===== src/rtl/layer_seq_if.sv =====
// Handshake and bus bundle between a layer sequencer and its host/datapath.
//   start      host -> seq   run request
//   stall      host -> seq   datapath not ready, freezes accumulation stepping
//   busy       seq  -> host  sequencer not idle
//   done       seq  -> host  one-cycle layer-complete pulse
//   neuron_idx seq  -> host  current neuron / result slot
//   in_idx     seq  -> host  current input sample
//   w_addr     seq  -> host  weight memory address
//   acc_clr    seq  -> host  clear accumulator
//   acc_en     seq  -> host  accumulate input*weight
//   acc_last   seq  -> host  final accumulation of a neuron
//   out_we     seq  -> host  write accumulator result
// Modports: master = host side, slave = sequencer side.
interface layer_seq_if #(
    parameter int unsigned IDX_W  = 8,
    parameter int unsigned ADDR_W = 16
);
    logic              start;
    logic              stall;
    logic              busy;
    logic              done;
    logic [IDX_W-1:0]  neuron_idx;
    logic [IDX_W-1:0]  in_idx;
    logic [ADDR_W-1:0] w_addr;
    logic              acc_clr;
    logic              acc_en;
    logic              acc_last;
    logic              out_we;

    modport master (
        output start, stall,
        input  busy, done, neuron_idx, in_idx, w_addr, acc_clr, acc_en, acc_last, out_we
    );

    modport slave (
        input  start, stall,
        output busy, done, neuron_idx, in_idx, w_addr, acc_clr, acc_en, acc_last, out_we
    );
endinterface


===== src/rtl/layer_seq_ctrl.sv =====
// Sequencer for one fully-connected ANN layer. On start it walks every neuron: clear the
// accumulator, accumulate N_INPUTS products (stall freezes stepping), write the result, then
// pulses done once all neurons are written.
// Ports:
//   clk   clock, all state changes on the rising edge
//   rstn  synchronous active-low reset; aborts any run without a done pulse
//   bus   layer_seq_if.slave: start/stall in; busy, done, indices, w_addr and MAC strobes out
module layer_seq_ctrl #(
    parameter int unsigned N_INPUTS  = 10,
    parameter int unsigned N_NEURONS = 32,
    parameter int unsigned IDX_W     = 8,
    parameter int unsigned ADDR_W    = 16
) (
    input  logic          clk,
    input  logic          rstn,
    layer_seq_if.slave    bus
);

    localparam logic [IDX_W-1:0]  LastIn     = IDX_W'(N_INPUTS - 1);
    localparam logic [IDX_W-1:0]  LastNeuron = IDX_W'(N_NEURONS - 1);
    localparam logic [ADDR_W-1:0] AddrStride = ADDR_W'(N_INPUTS);

    typedef enum logic [2:0] {
        StIdle,
        StClear,
        StAccum,
        StWrite,
        StDone
    } state_e;

    state_e            state_q;
    logic [IDX_W-1:0]  neuron_q;
    logic [IDX_W-1:0]  in_q;
    // Running neuron_idx*N_INPUTS, avoids a multiplier on the address path.
    logic [ADDR_W-1:0] base_q;

    always_ff @(posedge clk) begin
        if (!rstn) begin
            state_q  <= StIdle;
            neuron_q <= '0;
            in_q     <= '0;
            base_q   <= '0;
        end else begin
            unique case (state_q)
                StIdle: begin
                    if (bus.start) begin
                        state_q <= StClear;
                    end
                end
                StClear: begin
                    in_q    <= '0;
                    state_q <= StAccum;
                end
                StAccum: begin
                    if (!bus.stall) begin
                        if (in_q != LastIn) begin
                            in_q <= in_q + 1'b1;
                        end else begin
                            in_q    <= '0;
                            state_q <= StWrite;
                        end
                    end
                end
                StWrite: begin
                    if (neuron_q == LastNeuron) begin
                        state_q <= StDone;
                    end else begin
                        neuron_q <= neuron_q + 1'b1;
                        base_q   <= base_q + AddrStride;
                        state_q  <= StClear;
                    end
                end
                StDone: begin
                    neuron_q <= '0;
                    in_q     <= '0;
                    base_q   <= '0;
                    state_q  <= StIdle;
                end
                default: begin
                    state_q <= StIdle;
                end
            endcase
        end
    end

    // Moore decode; only acc_en/acc_last also see stall so a stalled cycle never accumulates.
    always_comb begin
        bus.busy       = (state_q != StIdle);
        bus.done       = (state_q == StDone);
        bus.acc_clr    = (state_q == StClear);
        bus.acc_en     = (state_q == StAccum) && !bus.stall;
        bus.acc_last   = (state_q == StAccum) && !bus.stall && (in_q == LastIn);
        bus.out_we     = (state_q == StWrite);
        bus.neuron_idx = neuron_q;
        bus.in_idx     = in_q;
        bus.w_addr     = base_q + ADDR_W'(in_q);
    end

endmodule

===== src/flat_wrapper.sv =====
// flat-port wrapper written by rule: the top's interface ports become plain ports
module layer_seq_ctrl_flat 
#(
    parameter int unsigned N_INPUTS  = 10,
    parameter int unsigned N_NEURONS = 32,
    parameter int unsigned IDX_W     = 8,
    parameter int unsigned ADDR_W    = 16
)
  (clk, rstn, bus_start, bus_stall, bus_busy, bus_done, bus_neuron_idx, bus_in_idx, bus_w_addr, bus_acc_clr, bus_acc_en, bus_acc_last, bus_out_we);
  layer_seq_if #(.IDX_W(IDX_W), .ADDR_W(ADDR_W)) bus_i ();
  input  logic clk;
  input  logic rstn;
  input wire logic [$bits(bus_i.start)-1:0] bus_start;
  input wire logic [$bits(bus_i.stall)-1:0] bus_stall;
  output wire logic [$bits(bus_i.busy)-1:0] bus_busy;
  output wire logic [$bits(bus_i.done)-1:0] bus_done;
  output wire logic [$bits(bus_i.neuron_idx)-1:0] bus_neuron_idx;
  output wire logic [$bits(bus_i.in_idx)-1:0] bus_in_idx;
  output wire logic [$bits(bus_i.w_addr)-1:0] bus_w_addr;
  output wire logic [$bits(bus_i.acc_clr)-1:0] bus_acc_clr;
  output wire logic [$bits(bus_i.acc_en)-1:0] bus_acc_en;
  output wire logic [$bits(bus_i.acc_last)-1:0] bus_acc_last;
  output wire logic [$bits(bus_i.out_we)-1:0] bus_out_we;
  assign bus_i.start = bus_start;
  assign bus_i.stall = bus_stall;
  assign bus_busy = bus_i.busy;
  assign bus_done = bus_i.done;
  assign bus_neuron_idx = bus_i.neuron_idx;
  assign bus_in_idx = bus_i.in_idx;
  assign bus_w_addr = bus_i.w_addr;
  assign bus_acc_clr = bus_i.acc_clr;
  assign bus_acc_en = bus_i.acc_en;
  assign bus_acc_last = bus_i.acc_last;
  assign bus_out_we = bus_i.out_we;
  layer_seq_ctrl #(.N_INPUTS(N_INPUTS), .N_NEURONS(N_NEURONS), .IDX_W(IDX_W), .ADDR_W(ADDR_W)) u_core (.clk(clk), .rstn(rstn), .bus(bus_i));
endmodule

===== config.mk =====
export PLATFORM = asap7
export DESIGN_NAME = layer_seq_ctrl_flat
export DESIGN_NICKNAME = d
export VERILOG_FILES = /design/src/rtl/layer_seq_if.sv /design/src/rtl/layer_seq_ctrl.sv /design/src/flat_wrapper.sv
export SDC_FILE = /design/constraint.sdc
export NUM_CORES = 1
export LEC_CHECK = 0
export BUFFER_PORTS_ARGS = -buffer_cell BUFx4_ASAP7_75t_R
export CAP_MARGIN = 15
export CELL_PAD_IN_SITES_DETAIL_PLACEMENT = 1
export CELL_PAD_IN_SITES_GLOBAL_PLACEMENT = 2
export CORE_AREA = 1 1 12.1 12.3
export CORNER = BC
export CTS_CLUSTER_DIAMETER = 50
export DETAILED_ROUTE_END_ITERATION = 7
export DIE_AREA = 0 0 13.1 13.3
export PLACE_DENSITY = 0.73
export SLEW_MARGIN = 30
export SYNTH_ARGS = -nofsm -noshare
export SYNTH_HDL_FRONTEND = slang
export SYNTH_SLANG_ARGS = --single-unit

===== constraint.sdc =====
# times in ps, capacitances in fF
create_clock -name clk -period 310 [get_ports clk]
set_input_delay 77.5 -clock clk [delete_from_list [all_inputs] [get_ports clk]]
set_output_delay 77.5 -clock clk [all_outputs]
set_load 2 [all_outputs]

-- Yosys cells after proc, flatten, opt, wreduce, memory -nomap -nowiden
Cells that the tools add are included.
- register bits after elaboration: 35
- input bits: 4
- output and inout bits: 38
- logic and storage cells: 42
- $add $sub $neg: 4
- eq/ne operators: 11
- multiplexer cells: 12
- reductions and logical operators: 11
- operators by type and width (operator ; count):
    $pmux W16 S2 ; 1
    $pmux W8 S2 ; 2
    $mux W8 ; 3
    $add A16 B4 Y16 const B ; 1
    $add A16 B8 Y16 ; 1
    $add A8 B1 Y8 const B ; 2
    $mux W16 ; 1
    $mux W3 ; 4
    $pmux W3 S4 ; 1
    $eq A8 B4 Y1 const B ; 1
    $eq A8 B5 Y1 const B ; 1
    $ne A2 B2 Y1 const B ; 4
    $ne A8 B4 Y1 const B ; 1
    $eq A3 B2 Y1 const B ; 2
    $reduce_and A2 Y1 ; 2
    $reduce_bool A2 Y1 ; 2
    $eq A3 B1 Y1 const B ; 1
    $eq A3 B3 Y1 const B ; 1
    $logic_not A3 Y1 ; 1
    $reduce_and A3 Y1 ; 1
    $reduce_bool A3 Y1 ; 1
    $logic_and A1 B1 Y1 ; 2
    $reduce_or A2 Y1 ; 1
    $logic_not A1 Y1 ; 1

-- Depth between registers and ports, before layout
Gate-level depths: netlist of the first run.
- depth in word-level cells: 4
- depth in mapped cells: 7
- gate-level depth less buffers: 5

-- Worst setup path before layout of the first run
OpenSTA, ideal clock, no wires.
- path type: register to output
- from: register u_core.in_q[6], in the netlist u_core.bus.in_idx[6]
- to: output bus_w_addr[15]
- arrival: 191.7 ps
- slack: 40.8 ps
- stages on the path, launching flop included: 7
- buffers on the path: 1
- cells stage by stage: DFFHQNx1 > BUFx6f > AOI211x1 > OR5x1 > OA221x2 > OA211x2 > XNOR2x1
- longest elaborated chain between the ends: 1
- RTL lines (element ; line ; source):
    start, declared ; layer_seq_ctrl.sv:33 ; logic [IDX_W-1:0] in_q;
    start signal, assigned ; layer_seq_ctrl.sv:57 ; in_q <= in_q + 1'b1;
    $add A16 B8 Y16 ; layer_seq_ctrl.sv:96 ; bus.w_addr = base_q + ADDR_W'(in_q);
    end, declared ; flat_wrapper.sv:19 ; output wire logic [$bits(bus_i.w_addr)-1:0] bus_w_addr;
Every way passes these cells.

-- Worst setup path in the final report of the first run
- from: register u_core.base_q[6]
- to: output bus_w_addr[15]
- longest elaborated chain between the ends: 1
- RTL lines (element ; line ; source):
    start, declared ; layer_seq_ctrl.sv:35 ; logic [ADDR_W-1:0] base_q;
    start signal, assigned ; layer_seq_ctrl.sv:69 ; base_q <= base_q + AddrStride;
    $add A16 B8 Y16 ; layer_seq_ctrl.sv:96 ;
Every way passes these cells.

==> flow_metrics.tcl, run 1 <==
set metrics [dict create \
    worstSetupPathType "reg2out" \
    floorplan_die_width_um 13.1 \
    standard_cell_rows 41 \
    tns_ps -53.0 \
    timing_hold_violations_final 0 \
    layout_worst_path_cycle_share_pct 104 \
    finalWeightedCongestion 0.517 \
    crit_buf_inv 2 \
    hpwlAfterDp_um 556 \
    detailroute.wirelength.m3_um 347 \
    detailedRoute.firstIterationViolations 55 \
    cts_max_path_buffers 2 \
    critical_path_cell_count 7 \
    final-seq-area_um2 9.96 \
    fin_nets 341 \
    numPlacedInstances 392 \
    top_layer_used "M5" \
    slew_headroom_pct 79.9 \
    final_critical_path_setup_slack_ps -12.5 \
    r2r_setup_slack_ps 66 \
    unrepaired_setup_endpoints_after_global_routing "yes" \
    io_buffer_count 41 \
    whs_ps 49.1 \
    synthesized_area_fraction_occupied_by_xor_and_xnor_cells_pct 11.3 \
    power.net_switching_uw 110 \
    reg_to_reg_critical_path_endpoint "u_core.base_q[11]" \
    postSynthAreaPerCell_um2 0.124 \
    timing.critical_path.slowest_cell_delay_ps 45 \
    gate_power_share_pct 16.2 \
    die-height_um 13.3 \
    timing.final.max_slew_violations 0 \
    dp_worst_setup_slack_ps 18.3 \
    violations "negative setup slack" \
    drc_errors 0 \
    fp.dieArea_um2 174 \
    synth_compound_area_share_pct 20.9 \
    cts_buffers 5 \
    syn-instance-count 279 \
    overflow 0 \
    syn_area_um2 34.7 \
    wl_m4_um 41 \
    powerDensity_nw_per_um2 10000 \
    power_switching_share_pct 24.9 \
    ys_seq_area_share_pct 28.6 \
    grt_pass1_vias 2617 \
    dominant_combinational_cell_family_by_area_after_synthesis "simple AND/OR/NAND/NOR gates" \
    detail-route-antenna-nets 0 \
    cts_tree "done" \
    n_antenna_cell 0 \
    ys_warn_count 1 \
    kind_of_end_point_of_the_critical_path "output pin" \
    clock_power_share_pct 43.5 \
    post_synth_and_or_nand_nor_area_fraction_pct 28.2 \
    path_delay_family "compound AO/OA/AOI/OAI gates" \
    fin_skew_ps 2.41 \
    worst_pin_slew_ps 64.3 \
    count_of_clock_tree_sinks 34 \
    grt_pass1_wl_um 1190 \
    syn2layout_area_growth_pct 26.6 \
    vias_per_cell 6.05 \
    drt_first_pass_iters 2 \
    internal_power_uw 331 \
    hp-class "reg2reg" \
    endpoint "bus_w_addr[15]" \
    routedWlPerCell_um 1.69 \
    instances_no_fill 420 \
    report.final.setup_viol 8 \
    grt_start_max_net_pins 22 \
    clock.fmax_mhz 3100 \
    initial_util_pct 28.3 \
    clk_latency_ps 42 \
    dr_total_vias 2542 \
    status "complete, but fails checks" \
    power.sequential.fraction_pct 40.3 \
    multiInputGateArea_um2 21.3 \
    synth-adder-area-share_pct 0.757 \
    nFillCells 751 \
    critical_path_arrival_ps 245 \
    vdd_drop_max_mv 4.38 \
    m2Wirelength_um 299 \
    total_leakage_power_uw 0.0325 \
    yosys_register_bits 34 \
    mappedNetlistNets 283 \
    final_design_area_no_fill_um2 43.9 \
    critical_path.reg2reg.startpoint "u_core.base_q[2]" \
    fp.coreArea_um2 123 \
    clock_transition_at_the_registers_of_the_reported_paths_ps 18 \
    timing.critical_path.required_ps 233 \
    reg2regPathDepth 8 \
    clk_root_buffer_cell "BUFx4" \
    crit_path_max_fanout 8 \
    cts-htree-levels 2 \
    finalWorstPathRequiredPeriod_ps 322 \
    design.portCount 42 \
    cpMostUsedCell "OA211x2" \
    groute.usage.overall_pct 5.18 \
    worstSetupStartpointType "flop" \
    drive_above_1_share_pct 47.0 \
    worst_setup_startpoint "u_core.base_q[6]" \
    placed_area_um2 40.3 \
    max_cap_check_violation_count 0 \
    crit_path_top_delay_cell "DFFHQNx1" \
    synth.distinct_cells 35 \
    final_wirelength_um 711 \
    worst_path_cell_trace "BUFx3 > XOR2x2 > AO211x2 > OA211x2 > OA211x2 > XNOR2x1 > BUFx4f" \
]
Yosys cell counts:
cell type  count  area [um^2]
AOI21x1        6        0.700
OA21x2        13         1.33
AND4x1         4        0.408
BUFx6f         5        0.729
BUFx2         13        0.948
AO31x2         1        0.233
OR4x1          8        0.816
XOR2x2         8         1.28
OR2x2          6        0.525
NAND3x1        1        0.160
AOI221x1       1        0.204
MAJx2          2        0.262
OA22x2         2        0.292
DFFHQNx1      34         9.91
OR3x1         14         1.22
OA211x2        7        0.816
AND3x1        20         1.75
XNOR2x1        6         1.05
AO211x2        1        0.233
AND3x2         4        0.408
AND2x2        14         1.22
BUFx3          5        0.437
OAI21x1       15         1.75
OAI22x1        1        0.146
NAND2x1       15         1.31
INVx1         33         1.44
AO21x1         6        0.525
OA31x2         2        0.437
NOR2x1         9        0.787
AND4x2         1        0.117
OR3x2          1        0.102
OR5x1          8        0.933
XNOR2x2       10         1.60
AOI211x1       2        0.350
OA221x2        1        0.233
registers in the layout (all words and copies together) (netlist names):
| register | cells |
|---|---|
| u_core.base_q | 15 |
| u_core.bus.in_idx | 8 |
| u_core.bus.neuron_idx | 8 |
| u_core.state_q | 3 |
worst register-to-register path, stage by stage, from the launching register on:
cell and delay [ps]:
DFFHQNx2 51, BUFx3 19, BUFx6f 12, BUFx3 15, OA21x2 23, OR5x1 36, OR3x2 44, OAI21x1 16
AND3x2 21
kinds of logic (layout without fill, tap and decap cells):
logic type	count (synthesis)	in the layout
AND/OR/NAND/NOR	105	105
AO/OA/AOI/OAI	58	58
buffers and inverters	56	115
flip-flops	34	34
XOR/XNOR	24	24
adder cells (fa/ha/maj)	2	2
layer usage:
metal	track usage (%)	vias up
M1	-	1058
M2	11.8	1384
M3	10.3	73
M4	1.66	27
M5	1.56	0
M6	0	0
M7	0	-
worst min path at each step:
stage | cells past startpoint | end | slack [ps] | start
2_1_floorplan | 2 | u_core.bus.neuron_idx[4] | 47 | u_core.bus.neuron_idx[4]
3_3_place_gp | 2 | u_core.bus.neuron_idx[4] | 49 | u_core.bus.neuron_idx[3]
3_5_place_dp | 2 | u_core.bus.neuron_idx[4] | 49 | u_core.bus.neuron_idx[4]
4_1_cts | 2 | u_core.bus.neuron_idx[4] | 48 | u_core.bus.neuron_idx[3]
5_1_grt | 2 | u_core.bus.neuron_idx[4] | 51 | u_core.bus.neuron_idx[3]
6_report | 2 | u_core.bus.neuron_idx[4] | 49 | u_core.bus.neuron_idx[3]
power groups by stage:
stage | clock [uW] | sequential [uW] | combinational (uW)
global route | 198 | 178 | 75.4
global placement | 0 | 184 | 71.7
floorplan | 0 | 180 | 61.0
detailed placement | 0 | 184 | 71.8
CTS | 194 | 178 | 72.1
finish | 192 | 178 | 71.6
stage by stage:
step | total power [uW] | utilization [%]
2_1_floorplan | 242 | -
4_1_cts | 444 | 35.3
3_3_place_gp | 256 | 32.9
3_5_place_dp | 256 | 32.9
5_1_grt | 452 | 35.8
6_report | 441 | 35.8
cell type report:
class | instances | area share [%]
clock inverters | 1 | 0.166
clock buffers | 7 | 3.15
well taps | 82 | 5.44
flip-flops and latches | 34 | 22.7
inverters | 33 | 3.29
multi-input cells | 189 | 48.6
repair buffers | 74 | 16.7
cells in the final DEF, fill, tap and decap left out, types with 4 or more instances in the layout:
cell type and count:
BUFx4f 8, AND3x2 4, NOR2x1 8, AOI21x1 6, XNOR2x2 10, AND4x1 4
INVx1 33, NAND2x1 15, OR5x1 8, AO21x1 6, XOR2x2 8, BUFx3 32
OAI21x1 15, DFFHQNx1 31, BUFx4 36, OR4x1 8, XNOR2x1 6, OR2x2 6
OR3x1 14, AND2x2 13, OA211x2 7, OA21x2 13, AND3x1 20
what timing repair did:
action                     CTS  global route
pin swaps                   13            14
setup endpoints to repair    9             9
hold buffers                 0             0
gates cloned                 0             0
resized for setup           15             4
setup buffers               14             6
Power figures use the tool's default switching activity.
==> inputs of run 2 (changes only) <==
Settings changed: CORE_AREA 1 1 12.1 12.3 to 1 1 14.2 10.5, DIE_AREA 0 0 13.1 13.3 to 0 0 15.2 11.5.
==> run 2 against run 1 <==
Compared with the run above:
- the run still ends with negative setup slack unresolved
- critical path depth decreased by 1
- power down 20%
- count of clock-buffer cells in the layout is the same
- clock skew fell by 0.11 ps
- flip-flop and latch count is the same
- design area decreased by 4.5%
- sequential share of layout area increased by 0.99 points
- first-iteration DRC count decreased by 11%
- critical endpoint unchanged
==> flow_metrics.tcl, run 2 (same netlist as run 1, synthesis figures left out) <==
set metrics [dict create \
    status "complete, but fails checks" \
    violations "negative setup slack" \
    worst_pin_slew_ps 62.5 \
    io_buffer_count 41 \
    fin_skew_ps 2.30 \
    hpwlAfterDp_um 566 \
    final_critical_path_setup_slack_ps -13.5 \
    ctsHoldBuffers 0 \
    path_delay_family "compound AO/OA/AOI/OAI gates" \
    max_cap_check_violation_count 0 \
    timing_hold_violations_final 0 \
    routedWlPerCell_um 1.83 \
    groute.usage.overall_pct 5.08 \
    floorplan_die_width_um 15.2 \
    cts_buffers 5 \
    leading_cell_type_in_the_layout_fill_and_taps_excluded "BUFx4" \
    worstSetupPathType "reg2out" \
    clock_transition_at_the_registers_of_the_reported_paths_ps 15 \
    clk_latency_ps 41 \
    timing.hold.worst_path_depth 2 \
    largest-register "u_core.base_q" \
    clock.fmax_mhz 3090 \
    total_power_uw 354 \
    worst_path_cell_trace "AOI211x1 > OR5x1 > OA221x2 > OA211x2 > XNOR2x1 > BUFx4f" \
    timing.critical_path.slowest_cell_delay_ps 49 \
    timing.final.max_slew_violations 0 \
    powerDensity_nw_per_um2 8440 \
    cts_tree "done" \
    hold_path.startpoint "u_core.bus.neuron_idx[3]" \
    timing.critical_path.required_ps 233 \
    cts-htree-levels 2 \
    vias_per_cell 6.55 \
    worstSetupStartpointType "flop" \
    slew_headroom_pct 80.5 \
    reg_to_reg_critical_path_endpoint "u_core.base_q[15]" \
    crit_buf_inv 1 \
    grt_pass1_vias 2419 \
    count_of_clock_tree_sinks 34 \
    grt_pass1_wl_um 1160 \
    drc_errors 0 \
    fp.coreArea_um2 120 \
    vdd_drop_max_mv 2.15 \
    n_antenna_cell 0 \
    report.final.setup_viol 8 \
    most-common-layout-cells "BUFx4, INVx1, DFFHQNx1" \
    fin_nets 334 \
    crit_path_top_delay_cell "DFFHQNx1" \
    m2Wirelength_um 340 \
    wl_m4_um 56 \
    detailroute.wirelength.m3_um 311 \
    drt_first_pass_iters 2 \
    critical_path_arrival_ps 246 \
    overflow 0 \
    critical_path_cell_count 6 \
    final_wirelength_um 728 \
    drive_above_1_share_pct 44.8 \
    kind_of_end_point_of_the_critical_path "output pin" \
    syn2layout_area_growth_pct 20.9 \
    finalWeightedCongestion 0.528 \
    reg2regPathDepth 6 \
    dr_total_vias 2608 \
    total_leakage_power_uw 0.0305 \
    largest_reg_flops 15 \
    finalWorstPathRequiredPeriod_ps 324 \
    crit_path_max_fanout 8 \
    die-height_um 11.5 \
    grt_start_max_net_pins 22 \
    critical_path.reg2reg.startpoint "u_core.base_q[2]" \
    detail-route-antenna-nets 0 \
    design.portCount 42 \
    timing.hold.worst_endpoint "u_core.bus.neuron_idx[4]" \
    detailedRoute.firstIterationViolations 49 \
    cts_max_path_buffers 2 \
    fp.dieArea_um2 175 \
    utilization_pct 34.8 \
    hp-class "reg2reg" \
    unrepaired_setup_endpoints_after_global_routing "yes" \
    layout_worst_path_cycle_share_pct 104 \
    initial_util_pct 28.8 \
    r2r_setup_slack_ps 85 \
    standard_cell_rows 34 \
    clk_root_buffer_cell "BUFx4" \
]
## run 2: cell types whose count changed in the layout (fill, tap and decap cells not counted), sizes merged
cell	delta
BUF	-7
INV	-1
## run 2: worst max path at each step
stage	from	end
after floorplan	u_core.bus.in_idx[6]	bus_w_addr[15]
after global placement	u_core.bus.in_idx[6]	bus_w_addr[15]
after detailed placement	u_core.bus.in_idx[6]	bus_w_addr[15]
after CTS	u_core.bus.in_idx[6]	bus_w_addr[15]
after global routing	u_core.bus.in_idx[6]	bus_w_addr[15]
final	u_core.bus.in_idx[6]	bus_w_addr[15]
## run 2: final cells by class
class,count,area [um^2]
Clock buffer,7,0.656
Tap cell,68,1.98
Inverter,33,1.44
Timing Repair Buffer,67,6.72
Sequential cell,34,9.93
Multi-Input combinational cell,189,21.2
Fill cell,728,78.5
## run 2: metal layers
layer	vias to the layer above	part of all wire (%)	track usage (%)
M1	1041	-	-
M2	1430	47	12.9
M3	109	43	8.71
M4	28	7.7	2.23
M5	0	2.6	1.26
M6	0	0	0
M7	-	0	0
## run 2: through the flow
| step | setup WS, ps | setup TNS (ps) | cell area, um^2 | hold slack [ps] | std cells |
|---|---|---|---|---|---|
| 2_1_floorplan | 40.8 | 0 | 34.7 | 46.7 | 279 |
| 3_3_place_gp | 19.1 | 0 | 39.9 | 49.5 | 378 |
| 3_5_place_dp | 17.1 | 0 | 39.9 | 49.8 | 378 |
| 4_1_cts | -13.9 | -66.0 | 41.4 | 49.2 | 392 |
| 5_1_grt | -20.7 | -121 | 41.9 | 50.8 | 398 |
| 6_report | -13.5 | -65.9 | 41.9 | 49.1 | 398 |
## run 2: worst reg2reg max path: stages, from the launching register on
cell and delay [ps]:
DFFHQNx1 54, BUFx3 25, OA21x2 22, OR5x1 36, OR3x2 45, OAI21x1 16, AND3x2 21
## run 2: what timing repair did
| action | CTS | global route |
|---|---|---|
| setup endpoints to repair | 9 | 9 |
| setup buffers | 7 | 6 |
| pin swaps | 12 | 2 |
| gates resized for setup | 11 | 1 |
## run 2: power by group
group	total, uW	leakage [uW]	switching [uW]	internal (uW)
Combinational	74.6	0.0244	38.8	35.8
Clock	102	0.000468	54.6	46.9
Sequential	178	0.00565	6.58	171
==> inputs of run 3 (changes only) <==
Settings changed: CELL_PAD_IN_SITES_GLOBAL_PLACEMENT 2 to 1, PLACE_DENSITY 0.73 to 0.64.
==> run 3 against run 2 <==
Compared with the run above:
- the run still ends with negative setup slack unresolved
- die area unchanged
- wire length up 3.4%
- sequential power is essentially flat
- via count up 0.35%
- sequential share of layout area is 0.064 points lower
- hold slack improved by 0.68 ps
- maximum frequency fell by 0.22%
- cell count is 0.25% higher
- worst setup slack lost 0.70 ps
- utilization rose by 0.15 points
- first-iteration DRC count down 12%
- global-route usage rose by 0.20 points
- largest power group unchanged
==> flow_metrics.tcl, run 3 (same netlist as run 1, synthesis figures left out) <==
set metrics [dict create \
    status "complete, but fails checks" \
    violations "negative setup slack" \
    cts_buffers 5 \
    report.final.setup_viol 8 \
    finalWorstPathRequiredPeriod_ps 324 \
    worstSetupPathType "reg2out" \
    grt_start_max_net_pins 22 \
    overflow 0 \
    grt_pass1_vias 2503 \
    kind_of_end_point_of_the_critical_path "output pin" \
    routedWlPerCell_um 1.89 \
    n_antenna_cell 0 \
    total_leakage_power_uw 0.0307 \
    power_switching_share_pct 28.0 \
    crit_path_max_fanout 8 \
    clk_root_buffer_cell "BUFx4" \
    finalWeightedCongestion 0.541 \
    clock.fmax_mhz 3080 \
    drt_first_pass_iters 3 \
    cts_tree "done" \
    standard_cell_rows 34 \
    vdd_drop_max_mv 2.16 \
    detailedRoute.firstIterationViolations 43 \
    critical_path_arrival_ps 247 \
    grt_pass1_wl_um 1210 \
    power.sequential.fraction_pct 50.7 \
    whs_ps 49.7 \
    fin_skew_ps 2.63 \
    worstSetupStartpointType "flop" \
    powerDensity_nw_per_um2 8330 \
    cts-htree-levels 2 \
    leading_cell_type_in_the_layout_fill_and_taps_excluded "BUFx4" \
    hp-class "reg2reg" \
    worst_pin_slew_ps 64.6 \
    fin_nets 336 \
    largest-register "u_core.base_q" \
    power.net_switching_uw 98.2 \
    largest_reg_flops 15 \
    drc_errors 0 \
    cts_max_path_buffers 2 \
    timing_hold_violations_final 0 \
    layout_worst_path_cycle_share_pct 105 \
    unrepaired_setup_endpoints_after_global_routing "yes" \
    clk_latency_ps 41 \
    vias_per_cell 6.56 \
    fp.coreArea_um2 120 \
    final_wirelength_um 753 \
    drive_above_1_share_pct 45.3 \
    max_cap_check_violation_count 0 \
    slew_headroom_pct 79.8 \
    initial_util_pct 28.8 \
    floorplan_die_width_um 15.2 \
    groute.usage.overall_pct 5.28 \
    timing.critical_path.required_ps 233 \
    final_critical_path_setup_slack_ps -14.2 \
    timing.final.max_slew_violations 0 \
    most-common-layout-cells "BUFx4, INVx1, DFFHQNx1" \
    hpwlAfterDp_um 585 \
    clock_transition_at_the_registers_of_the_reported_paths_ps 15 \
    fp.dieArea_um2 175 \
    nFillCells 705 \
    dr_total_vias 2617 \
    syn2layout_area_growth_pct 21.4 \
    dp_worst_setup_slack_ps 14.5 \
    gate_power_share_pct 21.0 \
    clock_power_share_pct 28.3 \
    io_buffer_count 41 \
    die-height_um 11.5 \
    design.portCount 42 \
    detail-route-antenna-nets 0 \
    count_of_clock_tree_sinks 34 \
    internal_power_uw 253 \
    ctsHoldBuffers 0 \
]
[run 3: area by class of cell]
class                   instances  area, um^2  share of cell area, %
repair buffers                 69        6.91                   16.4
flip-flops and latches         34        9.94                   23.6
clock buffers                   6       0.627                   1.49
multi-input cells             189        21.2                   50.4
well taps                      68        1.98                   4.71
inverters                      33        1.44                   3.43
[run 3: path summary, 6_finish.rpt]
path / from / end / slack, ps / cells past startpoint
setup / recovery: u_core.bus.in_idx[6] / bus_w_addr[15] / -14 / 6
hold / removal: u_core.bus.neuron_idx[3] / u_core.bus.neuron_idx[4] / 50 / 2
setup reg to reg: u_core.base_q[2] / u_core.base_q[15] / 82 / 6
hold reg to reg: u_core.bus.neuron_idx[3] / u_core.bus.neuron_idx[4] / 50 / 2
[run 3: worst max-delay path, cell delays in order (launching register included)]
cell and delay (ps):
DFFHQNx1 48, AOI211x1 27, OR5x1 35, OA221x2 33, OA211x2 29, XNOR2x1 17
BUFx4f 15
[run 3: through the flow]
stage / util (%) / cells / TNS, ps / cell area (um^2) / power [uW]
floorplan: - / 279 / 0 / 34.7 / 242
global placement: 33.1 / 378 / 0 / 39.9 / 256
finish: 35.0 / 399 / -66.9 / 42.1 / 351
CTS: 34.6 / 395 / -69.2 / 41.7 / 353
global route: 35.0 / 399 / -132 / 42.1 / 362
detailed placement: 33.1 / 378 / 0 / 39.9 / 256
[run 3: power by group through the flow]
stage / clock network (uW) / logic [uW] / registers [uW]
after CTS: 102 / 73.3 / 178
after floorplan: 0 / 61.0 / 180
after global routing: 107 / 77.0 / 178
final: 99.4 / 73.6 / 178
after detailed placement: 0 / 72.7 / 184
after global placement: 0 / 72.6 / 184
[run 3: metal layers]
layer | wire length, um | vias up | GRT usage (%) | share of wire [%]
M7 | 0 | - | 0 | 0
M6 | 0 | 0 | 0 | 0
M5 | 23 | 0 | 1.69 | 3.1
M4 | 47 | 24 | 1.55 | 6.2
M3 | 325 | 97 | 9.06 | 43
M2 | 356 | 1453 | 13.7 | 47
M1 | - | 1043 | - | -
[run 3: timing repair]
| action | 4_1_cts | 5_1_grt |
|---|---|---|
| setup buffers | 11 | 4 |
| endpoints found under the setup margin | 9 | 9 |
| pin swaps | 12 | 2 |
| gates cloned | 0 | 0 |
| gates resized for setup | 12 | 2 |
